**src/rtl/k12a_sevenseg_scanner.sv**
```systemverilog
// k12a two-digit seven-segment scan controller.
// Double-buffered display bytes commit to the active set on each frame wrap.
module k12a_sevenseg_scanner #(
    parameter int NUM_PAIRS = 2,
    parameter int PRESCALE  = 1000,
    parameter int DEADTIME  = 16,
    localparam int PW = (NUM_PAIRS > 1) ? $clog2(NUM_PAIRS) : 1
) (
    input  logic                 clock,
    input  logic                 reset_n,
    input  logic                 write_enable,
    input  logic [PW-1:0]        write_pair,
    input  logic [7:0]           write_data,
    input  logic                 display_enable,
    output logic [3:0]           digit0,
    output logic [3:0]           digit1,
    output logic [NUM_PAIRS-1:0] anode_select,
    output logic                 frame_start
);

    localparam int CW = (PRESCALE > 1) ? $clog2(PRESCALE) : 1;

    localparam logic [CW-1:0] SLOT_LAST = CW'(PRESCALE - 1);
    localparam logic [CW-1:0] DEAD      = CW'(DEADTIME);
    localparam logic [PW-1:0] PAIR_LAST = PW'(NUM_PAIRS - 1);
    localparam logic [PW:0]   PAIR_CNT  = (PW + 1)'(NUM_PAIRS);

    logic [CW-1:0]        slot_q, slot_d;
    logic [PW-1:0]        pair_q, pair_d;
    logic [7:0]           shadow_q [NUM_PAIRS];
    logic [7:0]           shadow_d [NUM_PAIRS];
    logic [7:0]           active_q [NUM_PAIRS];
    logic [7:0]           active_d [NUM_PAIRS];
    logic [3:0]           digit0_q, digit0_d;
    logic [3:0]           digit1_q, digit1_d;
    logic [NUM_PAIRS-1:0] anode_q, anode_d;
    logic                 frame_q, frame_d;

    logic wrap;
    logic commit;
    logic wr_ok;

    assign wrap   = display_enable && (slot_q == SLOT_LAST);
    assign commit = wrap && (pair_q == PAIR_LAST);
    assign wr_ok  = write_enable && ({1'b0, write_pair} < PAIR_CNT);

    always_comb begin
        slot_d   = slot_q;
        pair_d   = pair_q;
        shadow_d = shadow_q;
        active_d = active_q;
        frame_d  = 1'b0;
        anode_d  = '0;
        digit0_d = active_q[pair_q][3:0];
        digit1_d = active_q[pair_q][7:4];

        if (display_enable) begin
            slot_d = wrap ? '0 : slot_q + 1'b1;
            if (slot_q >= DEAD) begin
                anode_d[pair_q] = 1'b1;
            end
        end

        if (wrap) begin
            pair_d = (pair_q == PAIR_LAST) ? '0 : pair_q + 1'b1;
        end

        // Commit samples shadow_q, so a same-edge write lands next frame.
        if (commit) begin
            active_d = shadow_q;
            frame_d  = 1'b1;
        end

        if (wr_ok) begin
            shadow_d[write_pair] = write_data;
        end
    end

    always_ff @(posedge clock or negedge reset_n) begin
        if (!reset_n) begin
            slot_q   <= '0;
            pair_q   <= '0;
            digit0_q <= '0;
            digit1_q <= '0;
            anode_q  <= '0;
            frame_q  <= 1'b0;
            for (int i = 0; i < NUM_PAIRS; i++) begin
                shadow_q[i] <= '0;
                active_q[i] <= '0;
            end
        end else begin
            slot_q   <= slot_d;
            pair_q   <= pair_d;
            digit0_q <= digit0_d;
            digit1_q <= digit1_d;
            anode_q  <= anode_d;
            frame_q  <= frame_d;
            shadow_q <= shadow_d;
            active_q <= active_d;
        end
    end

    assign digit0       = digit0_q;
    assign digit1       = digit1_q;
    assign anode_select = anode_q;
    assign frame_start  = frame_q;

endmodule

```
**config.mk**
```make
export PLATFORM = asap7
export DESIGN_NAME = k12a_sevenseg_scanner
export DESIGN_NICKNAME = d
export VERILOG_FILES = /design/src/rtl/k12a_sevenseg_scanner.sv
export SDC_FILE = /design/constraint.sdc
export NUM_CORES = 1
export LEC_CHECK = 0
export BUFFER_PORTS_ARGS = -buffer_cell BUFx2_ASAP7_75t_R
export CAP_MARGIN = 40
export CORE_UTILIZATION = 55
export CORNER = BC
export CTS_BUF_LIST = BUFx4_ASAP7_75t_R
export DETAILED_ROUTE_END_ITERATION = 7
export PLACE_DENSITY = 0.82
export SETUP_SLACK_MARGIN = 10.0
export SLEW_MARGIN = 20
export SYNTH_ARGS = -nofsm -noshare
export SYNTH_HDL_FRONTEND = slang
export SYNTH_SLANG_ARGS = --single-unit
export TNS_END_PERCENT = 30
```
**constraint.sdc**
```tcl
# times in ps, capacitances in fF
create_clock -name clock -period 205 [get_ports clock]
set_clock_uncertainty 15 [all_clocks]
set_input_delay 20.5 -clock clock [delete_from_list [all_inputs] [get_ports clock]]
set_output_delay 20.5 -clock clock [all_outputs]
set_load 1 [all_outputs]
```
# Yosys cells after proc, flatten, opt, wreduce, memory -nomap -nowiden
# Index checks and enable logic that the tools add are counted.
[word_totals] reg_bits=54 in_bits=13 output_inout_bits=11 elab_cells=38
[classes] n_addsub=2 order_cmp=6 eq_ne=1 muxes=13 n_bitwise=2 n_reduce_logical=4
[ops] op="$mux 8" n=4
[ops] op="$bwmux 16" n=1
[ops] op="$add 10x1->10 const B" n=1
[ops] op="$eq 10x10->1 const B" n=1
[ops] op="$ge 10x5->1 const B" n=1
[ops] op="$mux 10" n=1
[ops] op="$demux 8 s1" n=1
[ops] op="$ge 2x2->1 const B" n=2
[ops] op="$logic_and 1x1->1" n=4
[ops] op="$mux 2" n=2
[ops] op="$not 1->2" n=2
[ops] op="$mux 1" n=3
[ops] op="$lt 1x2->1 const B" n=1
[ops] op="$lt 2x1->1 const B" n=1
[ops] op="$add 1x1->1 const B" n=1
[ops] op="$demux 1 s1" n=1
[ops] op="$ge 1x1->1 const B" n=1

# Logic depth before layout (Yosys ltp)
# Gate-level depths: netlist of the first run.
[depth] ltp_word=6 ltp_mapped=6 depth_no_buf=4

# Worst setup path after synthesis of the first run
# Ideal clock, no wire load.
[synth_path] kind="register -> register" from="register slot_q[0]" to="register active_q[0] (netlist name)" setup_time_ps=14.6 t_arrival_ps=175.8 required_time_ps=175.4 path_slack_ps=-0.5 path_stages_with_launch=6 path_buffers=1 synth_period_minus_slack_ps=205.5 cell_sequence="DFFASRHQNx1 -> OR2x2 -> OR5x1 -> NOR3x1 -> BUFx3 -> OA21x2"
[synth_between] elab_chain_len=3
[synth_rtl] item="start: declaration" line="28" source="logic [CW-1:0] slot_q, slot_d;"
[synth_rtl] item="start signal: assignment" line="92" source="slot_q <= slot_d;"
[synth_rtl] item="$eq 10x10->1" line="43" source="assign wrap = display_enable && (slot_q == SLOT_LAST);"
[synth_rtl] item="$logic_and 1x1->1" line="43"
[synth_rtl] item="$logic_and 1x1->1" line="44" source="assign commit = wrap && (pair_q == PAIR_LAST);"
[synth_rtl] item="end signal: assignment" line="99" source="active_q <= active_d;"
[synth_rtl] item="end: declaration" line="32" source="logic [7:0] active_q [NUM_PAIRS];"
# No other way between the ends.
# A chain may end at the register's enable or synchronous reset.

# Worst setup path after layout of the first run
[layout_path] from="register slot_q[5]" to="register slot_q[7]"
[layout_between] elab_chain_len=3 word_cells_on_any_way=4 classes_between="add/sub: 1; eq/ne: 1; mux: 1; reduce/logical: 1"
[layout_rtl] item="branches (longest 2 deep; another with $add 10x1->10)"
[layout_rtl] item="$mux 10 (*)" line="58" source="slot_d = wrap ? '0 : slot_q + 1'b1;"
# Mark *: on every way between the ends.

==> flow_summary.json, run 1 <==
{
  "seqPwrFrac_pct": 46.7,
  "slowest_delay_ps": 55,
  "p_clk_share_pct": 21.2,
  "maxClockFrequency_mhz": 5060,
  "drv_cap": 0,
  "gr-total-overflow": 0,
  "stdcell_count": 419,
  "insertion_delay_ps": 45,
  "dp_cells": 370,
  "htreeDepth": 2,
  "place_congestion": 0.536,
  "cts_buffer_depth": 2,
  "design.portCount": 24,
  "worstPathRequired_ps": 221,
  "swShare_pct": 32.7,
  "min_period_over_period_pct": 96.4,
  "place.detailed.hpwl_microns": 390,
  "core_sq_um": 62.6,
  "power_density_mw_per_mm2": 20400,
  "routedWlPerCell_microns": 1.39,
  "fin_crit_ps": 198,
  "synth_area_sq_um": 35.5,
  "yosysWarnings": 1,
  "vias_per_cell": 5.89,
  "first_iter_violations": 81,
  "fin_tns_setup_ps": 0,
  "path_class": "reg2reg",
  "p_leak_nw": 20.6,
  "vias": 2466,
  "cts_tree": "built",
  "track_usage_pct": 7.85,
  "p_int_mw": 0.623,
  "cts-root-buf": "BUFx4",
  "crit_chain": "OR4x1, OR4x1, XOR2x2, AND2x2",
  "portBuffers": 23,
  "cp.arrival_ps": 214,
  "drt_wl_total_microns": 584,
  "slew_viol_final": 0,
  "crit_path_frequent_cell": "OR4x1",
  "area_growth_pct": 27.8,
  "rows": 29,
  "path_clk_slew_ps": 23,
  "clock-sinks": 54,
  "die_area_sq_um": 101,
  "regArea_sq_um": 20.5,
  "power_switching_mw": 0.303,
  "peakVddDrop_uv": 4470,
  "setup_violations": 0,
  "grt_max_degree": 32,
  "initial_utilization_pct": 56.8,
  "cts_buffers": 5,
  "ant_nets": 0,
  "die_h_microns": 10.0,
  "grt_first_pass_wirelength_microns": 1020,
  "avgSynthCellArea_sq_um": 0.152,
  "grt_pass1_vias": 2289,
  "hold_viol_final": 0,
  "ys_seq_elements": 54,
  "firstDrtPassIters": 4,
  "rsz0062_at_grt": "yes",
  "worst_path_max_delay_cell": "DFFASRHQNx1",
  "fillers": 295,
  "die_width_microns": 10.0,
  "nNetsFinal": 373,
  "comb_power_share_pct": 32.1,
  "ys_seq_area_share_pct": 57.6,
  "startpoint_type": "flop",
  "tightest_slew_ps": 91.9,
  "worstPathMaxFanout": 5,
  "outcome": "complete, no violations",
  "slew-limit-headroom_pct": 71.3,
  "diodes": 0,
  "syn_inst": 234,
  "cp-end-kind": "flop",
  "drc": 0,
  "multi_input_comb_area_sq_um": 11.9,
  "synth_cell_types": 24,
  "drive_gt1_share_pct": 34.6,
  "hold_path.class": "in2reg"
}
==> worst max-delay path: cells and delay by family, from the launching register on <==
kind          cells  cell delay (ps)
xor+xnor          1               28
flops             1               55
simple gates      3               85
==> kinds of logic after synthesis <==
group	Yosys count	synth area share (%)
AOI/OAI and AO/OA	46	13.0
xor gates and xnor gates	5	2.26
buffers and inverters	60	8.74
DFF	54	57.6
other	1	0.123
and+or+nand+nor	68	18.3
==> power groups by stage <==
stage	Sequential, mW	Combinational [mW]	Clock (mW)
global placement	0.442	0.252	0
global route	0.436	0.312	0.207
detailed placement	0.443	0.255	0
CTS	0.431	0.295	0.197
floorplan	0.452	0.177	0
finish	0.432	0.297	0.196
==> sequential cells by signal (all words and copies together) (netlist names) <==
register	flops
digit0	4
pair_q	1
slot_q	10
active_q	16
digit1	4
shadow_q	16
frame_start	1
anode_select	2
==> cell usage in the layout, fill, tap and decap left out, drive strengths merged <==
master	Yosys	layout
AO21	14	14
OR4	20	20
OR3	2	2
TIEHI	1	54
XNOR2	2	2
AND4	1	1
OAI21	3	3
OR2	4	4
BUF	12	83
OA211	1	1
AOI211	1	1
AND3	13	13
XOR2	3	3
OA21	27	27
AND2	2	2
OR5	3	3
INV	48	51
NOR3	1	1
NOR2	9	9
NAND2	13	13
DFFASRHQN	54	54
==> path summary, 6_finish.rpt <==
check / start / end / slack, ps / cells past startpoint
worst max-delay path: slot_q[5]$_DFFE_PN0P_ / slot_q[7]$_DFFE_PN0P_ / 7 / 4
max in group asynchronous: reset_n / slot_q[7]$_DFFE_PN0P_ / 139 / 5
worst min-delay path: write_data[6] / shadow_q[14]$_DFFE_PN0P_ / 2 / 4
worst min register to register: active_q[11]$_DFFE_PN0P_ / digit0[3]$_DFF_PN0_ / 30 / 2
worst max register to register: slot_q[5]$_DFFE_PN0P_ / slot_q[7]$_DFFE_PN0P_ / 7 / 4
min in group asynchronous: reset_n / active_q[6]$_DFFE_PN0P_ / 7 / 5
==> stage by stage <==
stage          area [sq um]  setup WS (ps)  util [%]  power (mW)  hold slack, ps
4_1_cts                45.4           9.70      72.5       0.923            1.64
5_1_grt                45.4           6.23      72.6       0.955           0.499
6_report               45.4           7.30      72.6       0.926            2.21
3_5_place_dp           41.6           8.22      66.4       0.698            19.5
2_1_floorplan          37.9           5.05         -       0.629           -11.4
3_3_place_gp           41.6           9.83      66.4       0.695            19.3
==> synth_stat cells <==
cell	instances	area [sq um]
AND2x2	2	0.175
XNOR2x2	2	0.321
OR2x6	1	0.175
OR2x2	3	0.262
DFFASRHQNx1	54	20.5
BUFx3	4	0.350
OR4x1	20	2.04
AND3x1	13	1.14
OA211x2	1	0.117
AOI211x1	1	0.175
XOR2x2	3	0.481
OA21x2	27	2.76
AND4x1	1	0.102
OR3x1	2	0.175
NOR2x1	9	0.787
OR5x1	3	0.350
INVx1	48	2.10
NOR3x1	1	0.160
NAND2x1	13	1.14
TIEHIx1	1	0.0437
AO21x1	14	1.22
BUFx2	7	0.510
BUFx6f	1	0.146
OAI21x1	3	0.350
==> metal layers <==
metal,vias to the layer above,wire [microns],track usage [%]
M5,0,13,2.13
M2,1331,206,18.3
M7,-,0,0
M3,167,289,15.3
M4,15,74,2.82
M6,0,0,0
M1,953,-,-
==> what timing repair did <==
item / CTS / global route
setup buffers: 5 / 0
hold buffers: 36 / 0
endpoints found under the hold margin: 42 / 0
setup endpoints to repair: 18 / 21
resized for setup: 0 / 2
pin swaps: 2 / 1
==> layout make-up <==
class,count,area share (%)
Inverter,48,4.62
Sequential cell,54,45.1
Multi-Input combinational cell,119,26.3
Timing Repair Buffer,78,13.5
Tie cell,54,5.20
Tap cell,58,3.72
Clock buffer,5,1.12
Clock inverter,3,0.513
Note: power is estimated with default switching activity, not from simulation.
==> inputs of run 2 (changes only) <==
- CELL_PAD_IN_SITES_DETAIL_PLACEMENT: not set -> 1
- CELL_PAD_IN_SITES_GLOBAL_PLACEMENT: not set -> 2
- CORE_UTILIZATION: 55 -> 38
- clock period: 205 -> 170 ps (I/O delays scaled with it)
==> run 2 against run 1 <==
The flow now finishes with violations (setup timing). Critical endpoint is now pair_q$_DFFE_PN0P_. Die area is 35% higher. Register-to-register slack lost 29 ps. Hold slack got worse by 2.0 ps. Cell area is 2.7% higher. Critical path depth is 1 higher.
==> flow_summary.json, run 2 (synthesized netlist as in run 1, its figures left out) <==
{
  "diodes": 0,
  "reg_top3": "active_q (16), shadow_q (16), slot_q (10)",
  "die_area_sq_um": 136,
  "die_width_microns": 11.7,
  "drc": 0,
  "first_iter_violations": 30,
  "worstPathMaxFanout": 4,
  "outcome": "finished with violations",
  "place_congestion": 0.519,
  "critPathTopFamily": "simple AND/OR/NAND/NOR gates",
  "cp.arrival_ps": 208,
  "place.detailed.hpwl_microns": 462,
  "drv_cap": 0,
  "die_h_microns": 11.7,
  "grt_max_degree": 24,
  "slowest_delay_ps": 46,
  "vias_per_cell": 5.70,
  "cts-root-buf": "BUFx4",
  "rows": 35,
  "portBuffers": 23,
  "path_class": "reg2reg",
  "grt_pass1_vias": 2401,
  "worstPathRequired_ps": 186,
  "mostFrequentLayoutCells": "59 x BUFx2, 54 x DFFASRHQNx1, 54 x TIEHIx1, 48 x INVx1, 27 x OA21x2",
  "slew-limit-headroom_pct": 76.4,
  "crit_chain": "OR2x2, OR5x1, BUFx3, OR2x6, XNOR2x2",
  "p_leak_nw": 21.5,
  "setup_violations": 24,
  "clock-sinks": 54,
  "htreeDepth": 2,
  "cts_buffer_depth": 2,
  "whs_path_depth": 4,
  "peakVddDrop_uv": 5740,
  "fin_util_pct": 51.4,
  "grt_first_pass_wirelength_microns": 1140,
  "firstDrtPassIters": 3,
  "fillers": 619,
  "maxClockFrequency_mhz": 5200,
  "hold_path.class": "in2reg",
  "drt_wl_total_microns": 669,
  "min_period_over_period_pct": 113,
  "initial_utilization_pct": 39.1,
  "crit_buf_inv": 1,
  "tightest_slew_ps": 75.6,
  "path_clk_slew_ps": 22,
  "rsz0062_at_grt": "yes",
  "critical_path_depth": 5,
  "routedWlPerCell_microns": 1.52,
  "gr-total-overflow": 0,
  "fin_crit_ps": 192,
  "power_density_mw_per_mm2": 24400,
  "place_ws_ps": -22.8,
  "ant_nets": 0,
  "insertion_delay_ps": 44,
  "fin_total_pwr_mw": 1.14,
  "nNetsFinal": 382,
  "post_dp_cell_area_sq_um": 43.1,
  "cts_buffers": 5,
  "slew_viol_final": 0,
  "startpoint_type": "flop",
  "core_sq_um": 90.8,
  "final_cell_area_sq_um": 46.7,
  "vias": 2503,
  "design.portCount": 24,
  "cp-end-kind": "flop",
  "drive_gt1_share_pct": 36.3,
  "layout_commonest_cell": "BUFx2",
  "final.setup.worst_slack_ps": -22.2,
  "cts_tree": "built",
  "worst_path_max_delay_cell": "DFFASRHQNx1",
  "area_growth_pct": 31.3,
  "violations": "setup timing",
  "rr_worst_depth": 5,
  "hold_viol_final": 0,
  "track_usage_pct": 6.37
}
run 2: worst reg2reg max path: stages (launching register included):
cell and delay, ps:
DFFASRHQNx1 46, OR2x2 21, OR5x1 37, BUFx3 21, OR2x6 20, XNOR2x2 20
run 2: path summary, 6_finish.rpt:
kind	from	slack [ps]	to
max in group asynchronous	reset_n	101	slot_q[7]$_DFFE_PN0P_
min	write_enable	0.2	shadow_q[6]$_DFFE_PN0P_
max reg2reg	slot_q[0]$_DFFE_PN0P_	-22	pair_q$_DFFE_PN0P_
min in group asynchronous	reset_n	4	active_q[2]$_DFFE_PN0P_
min reg2reg	active_q[12]$_DFFE_PN0P_	31	digit1[0]$_DFF_PN0_
max	slot_q[0]$_DFFE_PN0P_	-22	pair_q$_DFFE_PN0P_
run 2: metrics by stage:
stage | hold slack (ps) | cells | TNS (ps)
after global routing | 0.380 | 439 | -456
final | 0.181 | 439 | -406
after global placement | 16.7 | 394 | -368
after CTS | 0.0714 | 438 | -486
after detailed placement | 16.5 | 394 | -422
after floorplan | -14.9 | 287 | -534
run 2: power by group:
part	total, mW	internal, mW	leakage [nW]	switching, mW
clock network	0.235	0.0890	0.522	0.146
logic	0.386	0.218	14.8	0.168
registers	0.519	0.469	6.15	0.0498
run 2: repair_timing:
action	CTS	global route
endpoints found under the setup margin	24	25
pin swaps	21	11
hold buffers	36	0
setup buffers	1	1
resized for setup	0	1
endpoints found under the hold margin	42	0
run 2: cell type report:
type                            count  area [sq um]  area share, %
Tie cell                           54          2.36           5.06
Clock buffer                        6         0.612           1.31
Multi-Input combinational cell    119          11.9           25.6
Inverter                           48          2.10           4.50
Tap cell                           70          2.04           4.38
Clock inverter                      1        0.0875          0.188
Sequential cell                    54          20.5           43.9
Timing Repair Buffer               87          7.04           15.1
run 2: per-layer routing:
| layer | share of wire, % | routed length, microns | GRT usage, % |
|---|---|---|---|
| M7 | 0 | 0 | 0 |
| M6 | 0 | 0 | 0 |
| M5 | 1.9 | 13 | 1.47 |
| M4 | 7.9 | 53 | 1.48 |
| M3 | 50 | 332 | 12.4 |
| M2 | 40 | 269 | 15.7 |
==> inputs of run 3 (changes only) <==
- ABC_AREA: not set -> 1
- GPL_TIMING_DRIVEN: not set -> 0
==> run 3 against run 2 <==
The run still ends with setup timing unresolved. Final cell count rose by 13%. Sequential share of layout area fell by 5.1 points. Total power increased by 18%. Clock power is essentially flat. Hold slack better by 2.4 ps.
==> flow_summary.json, run 3 <==
{
  "grt_pass1_vias": 2490,
  "comb_power_share_pct": 45.6,
  "final_cell_area_sq_um": 52.8,
  "place.detailed.hpwl_microns": 475,
  "place_ws_ps": -30.7,
  "area_growth_pct": 27.4,
  "synth.top_cell.area_share_pct": 49.3,
  "synthTopCellsByArea": "DFFASRHQNx1 49%, NAND3x1 7.7%, NOR2x1 7.2%",
  "final.setup.worst_slack_ps": -9.54,
  "p_clk_share_pct": 17.5,
  "fin_tns_setup_ps": -158,
  "gr-total-overflow": 0,
  "hold_path.class": "in2reg",
  "vias": 2553,
  "avgSynthCellArea_sq_um": 0.146,
  "fin_crit_ps": 180,
  "routedWlPerCell_microns": 1.36,
  "die_width_microns": 12.4,
  "p_leak_nw": 25.7,
  "whs_path_depth": 5,
  "diodes": 0,
  "power_density_mw_per_mm2": 25400,
  "clock-sinks": 54,
  "peakVddDrop_uv": 8790,
  "cts_buffer_depth": 2,
  "initial_utilization_pct": 39.0,
  "seqPwrFrac_pct": 36.9,
  "firstDrtPassIters": 3,
  "post_dp_cell_area_sq_um": 47.5,
  "grt_first_pass_wirelength_microns": 1120,
  "rr_worst_depth": 9,
  "p_int_mw": 0.776,
  "first_iter_violations": 65,
  "design.portCount": 24,
  "portBuffers": 21,
  "hold_viol_final": 0,
  "slew-limit-headroom_pct": 75.4,
  "insertion_delay_ps": 45,
  "slew_viol_final": 0,
  "power_switching_mw": 0.567,
  "path_clk_slew_ps": 22,
  "outcome": "finished with violations",
  "syn_inst": 284,
  "drive_gt1_share_pct": 28.2,
  "htreeDepth": 2,
  "vias_per_cell": 5.16,
  "mostFrequentLayoutCells": "64 x BUFx2, 54 x DFFASRHQNx1, 54 x TIEHIx1, 53 x INVx1, 34 x NOR2x1",
  "ant_nets": 0,
  "rrSetupSlack_ps": -10,
  "cp-end-kind": "flop",
  "startpoint_type": "flop",
  "track_usage_pct": 5.70,
  "ys_seq_elements": 54,
  "synth_area_sq_um": 41.5,
  "violations": "setup timing",
  "tightest_slew_ps": 78.7,
  "ys_seq_area_share_pct": 49.3,
  "cts_buffers": 5,
  "setup_violations": 22,
  "worstPathMaxFanout": 5,
  "cts-root-buf": "BUFx4",
  "yosysWarnings": 1,
  "synth_flop_cell": "DFFASRHQNx1",
  "die_h_microns": 12.4,
  "drv_cap": 0,
  "async_reset_ff_share_pct": 100,
  "dp_cells": 434,
  "grt_max_degree": 55,
  "cp.arrival_ps": 196,
  "nNetsFinal": 431,
  "stdcell_count": 495,
  "yosys.area.top_type": "DFFASRHQNx1",
  "min_period_over_period_pct": 106,
  "cts_tree": "built",
  "core_sq_um": 106,
  "path_class": "reg2reg",
  "synth_cell_types": 26,
  "die_area_sq_um": 155,
  "rows": 38,
  "synthTopCellsByCount": "54 x DFFASRHQNx1, 54 x INVx1, 34 x NOR2x1",
  "rsz0062_at_grt": "yes",
  "worstPathRequired_ps": 187,
  "reg_top3": "active_q (16), shadow_q (16), slot_q (10)",
  "place_congestion": 0.537,
  "drt_wl_total_microns": 673,
  "maxClockFrequency_mhz": 5570,
  "swShare_pct": 42.2,
  "layout_commonest_cell": "BUFx2",
  "drc": 0
}
-- run 3: path summary, 6_finish.rpt --
path	startpoint	end
worst max-delay path	slot_q[3]$_DFFE_PN0P_	active_q[8]$_DFFE_PN0P_
worst min-delay path	write_data[3]	shadow_q[11]$_DFFE_PN0P_
worst max register to register	slot_q[3]$_DFFE_PN0P_	active_q[8]$_DFFE_PN0P_
worst min register to register	active_q[11]$_DFFE_PN0P_	active_q[11]$_DFFE_PN0P_
max in group asynchronous	reset_n	slot_q[8]$_DFFE_PN0P_
min in group asynchronous	reset_n	shadow_q[10]$_DFFE_PN0P_
-- run 3: kinds of logic after synthesis --
logic type,Yosys count,synth area share (%)
AOI/OAI and AO/OA,46,11.1
xor gates and xnor gates,3,1.16
buffers and inverters,70,9.53
DFF,54,49.3
other,1,0.105
and+or+nand+nor,110,28.8
-- run 3: layout make-up --
cell class                 count  area, sq um
buffer                        12         1.33
clock buffer                   5        0.510
clock inverter                 3        0.204
fill                         739         53.5
inverter                      58         2.65
multi-input combinational    159         17.1
sequential                    54         20.5
tap                           76         2.22
tie                           54         2.36
timing repair buffer          74         6.02
-- run 3: routing by layer --
layer / global-route usage, % / wire (microns) / vias up
M7: 0 / 0 / -
M6: 0 / 0 / 0
M5: 1.71 / 16 / 0
M4: 1.92 / 45 / 10
M3: 11.6 / 335 / 79
M2: 12.7 / 275 / 1390
M1: - / - / 1074
-- run 3: power by group through the flow --
stage	sequential [mW]	combinational (mW)	clock [mW]
2_1_floorplan	0.512	0.443	0
3_3_place_gp	0.519	0.491	0
3_5_place_dp	0.520	0.496	0
4_1_cts	0.497	0.575	0.240
5_1_grt	0.501	0.645	0.253
6_report	0.496	0.612	0.235
-- run 3: worst max-delay path, cell delays in order, from the launching register on --
cell	delay, ps
DFFASRHQNx1	45
BUFx6f	17
INVx4	6
NOR2x2	8
NAND2x2	14
INVx2	9
NAND2x2	13
BUFx6f	17
OAI21x1	10
NAND2x2	8
-- run 3: per-stage QoR --
stage | power [mW] | utilization [%] | hold WS, ps
floorplan | 0.955 | - | -14.9
global placement | 1.01 | 44.7 | 18.4
detailed placement | 1.02 | 44.7 | 18.4
CTS | 1.31 | 48.7 | 2.26
global route | 1.40 | 49.7 | 1.85
finish | 1.34 | 49.7 | 2.53
-- run 3: timing repair --
item	4_1_cts	5_1_grt
pin swaps	19	5
endpoints found under the hold margin	79	21
endpoints found under the setup margin	25	26
gates cloned	1	0
hold buffers	34	4
gates resized for setup	5	1
setup buffers	9	4
